--- config.mk ---
export PLATFORM = ihp-sg13g2
export DESIGN_NAME = branch_resolve_unit
export DESIGN_NICKNAME = d
export VERILOG_FILES = /design/src/rtl/branch_resolve_unit.sv
export SDC_FILE = /design/constraint.sdc
export NUM_CORES = 1
export LEC_CHECK = 0
export BUFFER_PORTS_ARGS = -buffer_cell sg13g2_buf_2
export CELL_PAD_IN_SITES_DETAIL_PLACEMENT = 2
export CELL_PAD_IN_SITES_GLOBAL_PLACEMENT = 2
export CORE_ASPECT_RATIO = 0.75
export CORE_MARGIN = 17
export CORE_UTILIZATION = 34
export CTS_BUF_LIST = sg13g2_buf_4 sg13g2_buf_8
export DETAILED_ROUTE_END_ITERATION = 10
export PLACE_DENSITY = 0.89
export RECOVER_POWER = 50
export SYNTH_ARGS = -nofsm -noshare
export SYNTH_HDL_FRONTEND = slang
export SYNTH_SLANG_ARGS = --single-unit
--- constraint.sdc ---
create_clock -name CLK -period 2.9 [get_ports CLK]
set_input_delay 0.58 -clock CLK [delete_from_list [all_inputs] [get_ports CLK]]
set_output_delay 0.58 -clock CLK [all_outputs]
set_load 0.1 [all_outputs]
--- src/rtl/branch_resolve_unit.sv ---
// Memory-stage branch resolution: detects mispredicts, queues predictor updates
// in a small FIFO with drop counting, and keeps branch/mispredict counters.
module branch_resolve_unit #(
  parameter int UPD_DEPTH = 2,
  parameter int CNT_W     = 32
) (
  input  logic             CLK,
  input  logic             RST,
  input  logic             mem_valid,
  input  logic             mem_stall,
  input  logic             BEQ,
  input  logic             BNE,
  input  logic             zero,
  input  logic             pred_taken,
  input  logic [31:0]      pred_target,
  input  logic [31:0]      PC_mem,
  input  logic [31:0]      NPC_mem,
  input  logic [31:0]      branch_target_mem,
  output logic             branch_mispredict,
  output logic [31:0]      redirect_pc,
  output logic             upd_valid,
  input  logic             upd_ready,
  output logic [31:0]      upd_pc,
  output logic [31:0]      upd_target,
  output logic             upd_taken,
  output logic [CNT_W-1:0] branch_cnt,
  output logic [CNT_W-1:0] mispred_cnt,
  output logic [15:0]      drop_cnt
);

  localparam int AW = (UPD_DEPTH > 1) ? $clog2(UPD_DEPTH) : 1;
  localparam int CW = AW + 1;
  localparam logic [CW-1:0] FULL_CNT = CW'(UPD_DEPTH);

  logic          resolve, actual_taken, is_branch;
  logic          full, empty, deq, wr, drop;
  logic [AW-1:0] wr_ptr, rd_ptr;
  logic [CW-1:0] count;

  logic [31:0] pc_mem  [UPD_DEPTH];
  logic [31:0] tgt_mem [UPD_DEPTH];
  logic        tkn_mem [UPD_DEPTH];

  assign is_branch    = BEQ | BNE;
  assign resolve      = mem_valid & ~mem_stall & (is_branch | pred_taken);
  assign actual_taken = (BEQ & zero) | (BNE & ~zero);

  // RST gates the flush so a stray request never escapes during reset.
  assign branch_mispredict = ~RST & resolve &
    ((actual_taken != pred_taken) | (actual_taken & (pred_target != branch_target_mem)));
  assign redirect_pc = actual_taken ? branch_target_mem : NPC_mem;

  assign empty     = (count == '0);
  assign full      = (count == FULL_CNT);
  assign upd_valid = ~empty;
  assign deq       = upd_valid & upd_ready;
  // A full FIFO still accepts a write when the head leaves in the same cycle.
  assign wr        = resolve & (~full | deq);
  assign drop      = resolve & full & ~deq;

  assign upd_pc     = pc_mem[rd_ptr];
  assign upd_target = tgt_mem[rd_ptr];
  assign upd_taken  = tkn_mem[rd_ptr];

  always_ff @(posedge CLK) begin
    if (wr) begin
      pc_mem[wr_ptr]  <= PC_mem;
      tgt_mem[wr_ptr] <= branch_target_mem;
      tkn_mem[wr_ptr] <= actual_taken;
    end
  end

  always_ff @(posedge CLK or posedge RST) begin
    if (RST) begin
      wr_ptr <= '0;
      rd_ptr <= '0;
      count  <= '0;
    end else begin
      if (wr)  wr_ptr <= wr_ptr + AW'(1);
      if (deq) rd_ptr <= rd_ptr + AW'(1);
      case ({wr, deq})
        2'b10:   count <= count + CW'(1);
        2'b01:   count <= count - CW'(1);
        default: count <= count;
      endcase
    end
  end

  always_ff @(posedge CLK or posedge RST) begin
    if (RST) begin
      branch_cnt  <= '0;
      mispred_cnt <= '0;
      drop_cnt    <= '0;
    end else begin
      if (resolve & is_branch)          branch_cnt  <= branch_cnt + CNT_W'(1);
      if (branch_mispredict)            mispred_cnt <= mispred_cnt + CNT_W'(1);
      if (drop && drop_cnt != 16'hFFFF) drop_cnt    <= drop_cnt + 16'd1;
    end
  end

endmodule

==> impl_metrics.csv, run 1 <==
group,metric,value,unit
run_status,outcome,"finished clean",
worst_setup_path,crit-reg2reg-launch,"branch_cnt[2]",
worst_setup_path,timing.critical_path.fanout_max,4,
synth,post_synth.cell_area_avg,23.7,um^2
sta,layout_min_cycle_time,2.42,ns
final_layout,layout-drive-gt1-share,21.0,%
place,port_buffers,315,
hold_path,min_delay_path_depth,1,
synth,syn_inst,775,
routing,antenna_violation_net_count_after_detailed_routing,0,
sta,rsz0062_at_grt,"false",
sta,fanout_violations,0,
place,post-place-cells,1241,
routing,dr.pass1.iters,4,
global_routing,first_global_vias,8274,
clock_network,cts_buffers,32,
worst_setup_path,startpoint,"branch_target_mem[0]",
synth,yosysWarningCount,1,
hold_path,min_to,"wr_ptr",
final_layout,n_antenna_cell,0,
synth,yosys.area_share.xor_xnor,8.94,%
clock_network,cts_setup_buffers,0,
sta,max_slew.worst_pin.slew,0.464,ns
place,detailed_place.area,22300,um^2
global_routing,grt_overflow,0,
clock_network,root_buffer,"sg13g2_buf_8",
clock_network,htreeDepth,2,
clock_network,clk_path_buf_depth,3,
synth,ys_seq_elements,214,
die,core_area,52600,um^2
worst_setup_path,startpoint_type,"input port",
worst_setup_path,critPathArrivalTime,1.84,ns
final_layout,flow.area_growth_from_synthesis,24.8,%
synth,synthTopCellsByArea,"sg13g2_dfrbpq_1 (57%), sg13g2_mux2_1 (23%), sg13g2_xnor2_1 (7.4%)",
synth,synth_comb_area_leader,"multiplexers",
routing,post-route-drc-count,0,
synth,share_of_synthesized_area_spent_on_multiplexers,22.6,%
synth,syn-cell-area,18400,um^2
synth,yosysSeqAreaShare,57.1,%
final_layout,finalNetCount,1412,
hold_path,timing.hold.worst.class,"flop to flop",
global_routing,number_of_antenna_violations_at_the_first_check_in_global_routing,0,
worst_setup_path,worst-setup-path-type,"input port to primary output",
die,start_util,34.9,%
clock_network,tritoncts_num_sinks,214,
final_layout,sequential_cell_area,10500,um^2
sta,finalCritPeriodShare,83.6,%
place,hpwl,37.1,mm
die,fp.dieH,235,um
global_routing,grt_max_degree,9,
sta,setup_viol,0,
global_routing,first_pass_grt_wire_length,65.8,mm
die,placementRows,52,
run,drv.max_cap_violation_count,0,
final_layout,multi_input_comb_area,7450,um^2
power_and_ir_drop,leakagePower,1970,nW
clock_network,tritoncts,"done",
worst_setup_path,reg2reg_depth,8,
routing,num_vias,7178,
routing,drt_iter0_drc,283,
sta,worst_clock_skew,0.00716,ns
worst_setup_path,r2r_setup_slack,1.23,ns
synth,synthFlopType,"sg13g2_dfrbpq_1",
power_and_ir_drop,power.density,539,nW/um^2
die,die_w,302,um
synth,synth_cell_type_count,29,
final_layout,fill_cells,3330,
routing,routed_via_density,5.63,
sta,tightest_slew_margin_relative_to_the_limit,81.5,%
synth,synth_largest_type_area_fraction,57.1,%
clock_network,path_clk_slew,0.03,ns
power_and_ir_drop,worst_ir_drop_vdd,8.41,mV
sta,report.final.slew_viol_count,0,
sta,maxClockFrequency,412,MHz
synth,synth.most_common_cell,"sg13g2_mux2_1",
worst_setup_path,timing.rr.end,"branch_cnt[19]",
worst_setup_path,worstSetupEndpointType,"primary output",
synth,synth_top_cell_by_area,"sg13g2_dfrbpq_1",
sta,setup-tns-final,0,ns
routing,detail_route.wl_per_cell,35.2,um
synth,synthSimpleGateAreaFrac,8.81,%
worst_setup_path,cp.required,2.32,ns
hold_path,min-delay-start,"wr_ptr",
global_routing,grt_util_all_layers,7.98,%
die,tap-cell-count,0,
final_layout,stdcell_count,1276,
routing,drt_wl_total,44.9,mm
final_layout,fin_area,22900,um^2
die,top_level_ports,316,
clock_network,cts-hold-fix-buffers,0,
synth,synth_compound_area_share,0.297,%
clock_network,worst_skew_pair_latency,0.27,ns
die,dieArea,71100,um^2
clock_network,cts.repair.resized,0,
sta,final_hold_viol_count,0,
place,gpl.final_weighted_congestion,0.508,
synth,synth_commonest_cells,"sg13g2_mux2_1 (229), sg13g2_dfrbpq_1 (214), sg13g2_xnor2_1 (94)",
[kinds of logic after synthesis]
logic type             Yosys count
other                            1
AO/OA/AOI/OAI                    6
multiplexers                   229
flip-flops                     214
buffers and inverters           48
AND/OR/NAND/NOR                164
XOR/XNOR                       113
[sequential cells by signal, summed over array words and instances (netlist names)]
name / flops
mispred_cnt: 32
wr_ptr: 1
count: 2
branch_cnt: 32
tgt_mem: 64
tkn_mem: 2
rd_ptr: 1
drop_cnt: 16
pc_mem: 64
[report_power, final]
group | switching (mW) | internal, mW
Clock | 0.722 | 0.841
Sequential | 0.388 | 5.33
Combinational | 3.59 | 1.46
[metrics by stage]
stage	power, mW	hold WS, ns	setup slack, ns	util, %
2_1_floorplan	9.68	0.260	0.407	-
3_3_place_gp	10.8	0.271	0.432	42.4
3_5_place_dp	10.9	0.273	0.416	42.4
4_1_cts	12.5	0.284	0.478	43.9
5_1_grt	12.8	0.304	0.327	43.5
6_report	12.3	0.278	0.476	43.5
[cell usage in the layout, fill, tap and decap left out]
cell type	count
sg13g2_buf_2	233
sg13g2_mux2_1	229
sg13g2_dfrbpq_1	214
sg13g2_buf_1	145
sg13g2_tiehi	130
sg13g2_xnor2_1	94
sg13g2_nand3_1	36
sg13g2_buf_8	33
sg13g2_nand4_1	29
sg13g2_nand2_1	23
sg13g2_xor2_1	19
sg13g2_nor2_1	17
sg13g2_and2_1	12
sg13g2_and3_1	11
sg13g2_and4_1	10
sg13g2_inv_1	8
sg13g2_or2_1	6
sg13g2_nand2b_1	5
sg13g2_o21ai_1	5
sg13g2_nor4_1	5
sg13g2_nor3_1	4
sg13g2_or4_1	2
sg13g2_nand3b_1	2
sg13g2_and4_2	1
sg13g2_a21oi_1	1
sg13g2_nor2b_1	1
sg13g2_buf_16	1
[per-layer routing]
metal	GRT usage, %	up-vias	routed length [um]
Metal1	-	3769	-
Metal2	19.7	3381	24700
Metal3	12.8	28	19900
Metal4	0.0540	0	221
Metal5	0	-	0
[critical path, stage by stage]
cell            delay [ns]
sg13g2_buf_1          0.10
sg13g2_xnor2_1        0.17
sg13g2_nand4_1        0.20
sg13g2_nor4_1         0.19
sg13g2_nand4_1        0.27
sg13g2_and2_1         0.21
sg13g2_buf_16         0.12
[final cells by class]
| type | count | area share (%) |
|---|---|---|
| tie cells | 130 | 4.12 |
| clock buffers | 33 | 3.40 |
| clock inverters | 2 | 0.0475 |
| multi-input cells | 512 | 32.5 |
| inverters | 6 | 0.143 |
| flip-flops and latches | 214 | 45.8 |
| repair buffers | 379 | 14.0 |
[worst max-delay path by stage]
stage / end / slack, ns
floorplan: branch_mispredict / 0.41
global placement: pc_mem[0][22] / 0.43
detailed placement: mispred_cnt[31] / 0.42
CTS: branch_mispredict / 0.48
global route: branch_mispredict / 0.33
finish: branch_mispredict / 0.48
Power figures use the tool's default switching activity.
==> run 2, diff against run 1 <==
- ABC_AREA: unset -> 1
- CORE_UTILIZATION: 34 -> 35
- PLACE_DENSITY: 0.89 -> 0.93
- clock period: 2.9 -> 2.5 ns (I/O delays scaled with it)
==> run 2 against run 1 <==
Against the previous run: clock power is 19% higher; clock skew hardly changed; count of clock-buffer cells in the layout stayed put; first-iteration DRC count is 42% higher; register-to-register slack worse by 1.1 ns; critical path type unchanged; worst hold slack better by 0.013 ns; area after synthesis is 1.6% higher; critical path depth is 3 higher; wire length is 14% higher; sequential power is 15% higher; combinational power is 23% higher.
==> impl_metrics.csv, run 2 <==
group,metric,value,unit
power_and_ir_drop,power_frac_clock,12.7,%
sta,layout_min_cycle_time,2.36,ns
routing,detail_route.wl_per_cell,31.6,um
routing,drt_iter0_drc,402,
power_and_ir_drop,worst_ir_drop_vdd,10.7,mV
clock_network,tritoncts_num_sinks,214,
synth,synthTopCellsByArea,"sg13g2_dfrbpq_1 (56%), sg13g2_nor2_1 (7.0%), sg13g2_a21oi_1 (6.5%)",
die,die_w,301,um
sta,tightest_slew_margin_relative_to_the_limit,80.8,%
power_and_ir_drop,switch_share,41.3,%
synth,yosys.area_share.xor_xnor,6.85,%
sta,finalCritPeriodShare,94.4,%
synth,synth.most_common_cell,"sg13g2_dfrbpq_1",
place,port_buffers,315,
run,drv.max_cap_violation_count,0,
routing,dr.pass1.iters,4,
worst_setup_path,reg2reg_depth,13,
place,gpl.final_weighted_congestion,0.535,
worst_setup_path,cp.required,2.00,ns
synth,syn-cell-area,18600,um^2
routing,antenna_violation_net_count_after_detailed_routing,0,
routing,routed_via_density,5.46,
clock_network,htreeDepth,2,
hold_path,timing.hold.worst.class,"flop to flop",
synth,syn_inst,1091,
power_and_ir_drop,netSwitchingPower,6.04,mW
final_layout,flow.area_growth_from_synthesis,26.9,%
synth,yosysSeqAreaShare,56.2,%
routing,num_vias,8834,
worst_setup_path,critPathMostFrequentCell,"sg13g2_inv_1",
sta,maxClockFrequency,424,MHz
synth,share_of_synthesized_area_spent_on_multiplexers,6.23,%
final_layout,fin_area,23700,um^2
synth,synthSimpleGateAreaFrac,15.9,%
sta,worst_clock_skew,0.00746,ns
synth,synth_compound_area_share,9.10,%
die,top_level_ports,316,
hold_path,min_to,"drop_cnt[12]",
die,dieArea,70300,um^2
worst_setup_path,critPathSlowestCell,"sg13g2_nand4_1",
worst_setup_path,crit-reg2reg-launch,"branch_cnt[0]",
power_and_ir_drop,flop_pwr_share,45.0,%
worst_setup_path,startpoint_type,"input port",
sta,fanout_violations,0,
global_routing,first_pass_grt_wire_length,76.2,mm
clock_network,cts_buffers,32,
synth,yosysWarningCount,1,
worst_setup_path,path_cells,"buf_2 -> inv_1 -> a22oi_1 -> nand4_1 -> nor4_1 -> nand3_1 -> or2_1 -> nand2_1 -> inv_1 -> buf_16",
routing,detail_route.wirelength.metal2,28.2,mm
die,placementRows,52,
worst_setup_path,timing.rr.end,"branch_cnt[30]",
synth,synth_top_cell_by_area,"sg13g2_dfrbpq_1",
final_layout,fill_cells,3499,
final_layout,multi_input_comb_area,7110,um^2
synth,synth_cell_type_count,29,
worst_setup_path,timing.critical_path.fanout_max,5,
routing,post-route-drc-count,0,
power_and_ir_drop,power.internal,8.59,mW
hold_path,min_delay_path_depth,1,
global_routing,grt_max_degree,9,
clock_network,worst_skew_pair_latency,0.27,ns
synth,synth_largest_type_area_fraction,56.2,%
place,post-place-cells,1577,
die,fp.dieH,234,um
run_status,outcome,"finished clean",
sta,max_slew.worst_pin.slew,0.481,ns
final_layout,stdcell_count,1618,
worst_setup_path,worst_path_largest_cell_delay,0.25,ns
global_routing,first_global_vias,9842,
clock_network,path_clk_slew,0.04,ns
die,start_util,35.7,%
worst_setup_path,worst-setup-path-type,"input port to primary output",
global_routing,number_of_antenna_violations_at_the_first_check_in_global_routing,0,
clock_network,tritoncts,"done",
routing,drt_wl_total,51.1,mm
sta,report.final.slew_viol_count,0,
final_layout,layout-drive-gt1-share,18.0,%
final_layout,layout_top_registers,"pc_mem x64, tgt_mem x64",
final_layout,finalNetCount,1755,
final_layout,final_common_cell,"sg13g2_buf_2",
final_layout,n_antenna_cell,0,
worst_setup_path,r2r_setup_slack,0.18,ns
synth,synth_comb_area_leader,"simple AND/OR/NAND/NOR gates",
sta,setup_viol,0,
final_layout,sequential_cell_area,10500,um^2
clock_network,root_buffer,"sg13g2_buf_8",
routing,metal4_wirelength,371,um
synth,ys_seq_elements,214,
global_routing,grt_util_all_layers,9.28,%
clock_network,clk_path_buf_depth,3,
final_layout,final_cell_mix,"sg13g2_buf_2 (225), sg13g2_dfrbpq_1 (214), sg13g2_buf_1 (183)",
power_and_ir_drop,combinationalPowerShare,42.4,%
die,core_area,52300,um^2
hold_path,min-delay-start,"drop_cnt[12]",
synth,synthFlopType,"sg13g2_dfrbpq_1",
place,detailed_place.area,23000,um^2
global_routing,grt_overflow,0,
routing,metal3WireLength,22.6,mm
power_and_ir_drop,power.density,619,nW/um^2
power_and_ir_drop,leakagePower,1870,nW
worst_setup_path,critPathArrivalTime,1.86,ns
die,tap-cell-count,0,
synth,post_synth.cell_area_avg,17.1,um^2
synth,synth_commonest_cells,"sg13g2_dfrbpq_1 (214), sg13g2_nor2_1 (181), sg13g2_a21oi_1 (134)",
sta,final_hold_viol_count,0,
worst_setup_path,worstSetupEndpointType,"primary output",
place,hpwl,42.8,mm
==> run 2: cell families after synthesis <==
family,count (synthesis)
other,1
AND/OR/NAND/NOR,367
XOR/XNOR,88
multiplexers,64
AO/OA/AOI/OAI,185
flip-flops,214
buffers and inverters,172
==> run 2: layout make-up <==
class | instances | area share, %
clock buffer | 33 | 3.29
clock inverter | 1 | 0.0307
inverter | 120 | 2.78
multi-input combinational | 704 | 30.1
sequential | 214 | 44.3
tie | 130 | 3.99
timing repair buffer | 416 | 15.5
==> run 2: through the flow <==
step / utilization, % / total power [mW] / hold slack (ns) / setup slack [ns] / setup TNS, ns
2_1_floorplan: - / 11.3 / 0.269 / 0.0269 / 0
3_3_place_gp: 44.0 / 12.7 / 0.277 / 0.144 / 0
3_5_place_dp: 44.0 / 12.9 / 0.285 / 0.0790 / 0
4_1_cts: 45.5 / 14.8 / 0.294 / 0.0553 / 0
5_1_grt: 45.3 / 15.2 / 0.308 / -0.00787 / -0.00787
6_report: 45.3 / 14.6 / 0.291 / 0.141 / 0
==> run 2: worst max-delay path: cells and delay by family <==
| family | cells | cell delay (ns) |
|---|---|---|
| AO/OA/AOI/OAI | 1 | 0.17 |
| buffers and inverters | 4 | 0.36 |
| AND/OR/NAND/NOR | 5 | 0.82 |
==> run 2: layer usage <==
layer   vias to the layer above  global-route usage, %  share of wire [%]
Metal3                       61                   14.7                 44
Metal2                     4147                   23.2                 55
Metal1                     4626                      -                  -
Metal5                        -                      0                  0
Metal4                        0                      0               0.73
==> run 2: power by group through the flow <==
| stage | Clock, mW | Combinational (mW) | Sequential (mW) |
|---|---|---|---|
| after floorplan | 0 | 4.32 | 6.96 |
| after global routing | 2.01 | 6.56 | 6.68 |
| after detailed placement | 0 | 6.31 | 6.64 |
| final | 1.85 | 6.20 | 6.58 |
| after global placement | 0 | 6.16 | 6.58 |
| after CTS | 1.88 | 6.34 | 6.60 |
==> run 2: how the worst max path moves through the flow <==
stage / start / end / slack [ns] / cells past startpoint
2_1_floorplan: RST / mispred_cnt[6] / 0.03 / 10
3_3_place_gp: BNE / redirect_pc[22] / 0.14 / 8
3_5_place_dp: BNE / redirect_pc[22] / 0.08 / 8
4_1_cts: drop_cnt[0] / drop_cnt[13] / 0.06 / 22
5_1_grt: branch_cnt[0] / branch_cnt[30] / -0.008 / 13
6_report: branch_target_mem[19] / branch_mispredict / 0.14 / 10
==> run 2: repair_timing <==
action                                  CTS  global route
hold buffers                              0             0
gates resized for setup                   0             4
endpoints found under the setup margin    0            17
setup buffers                             0             7
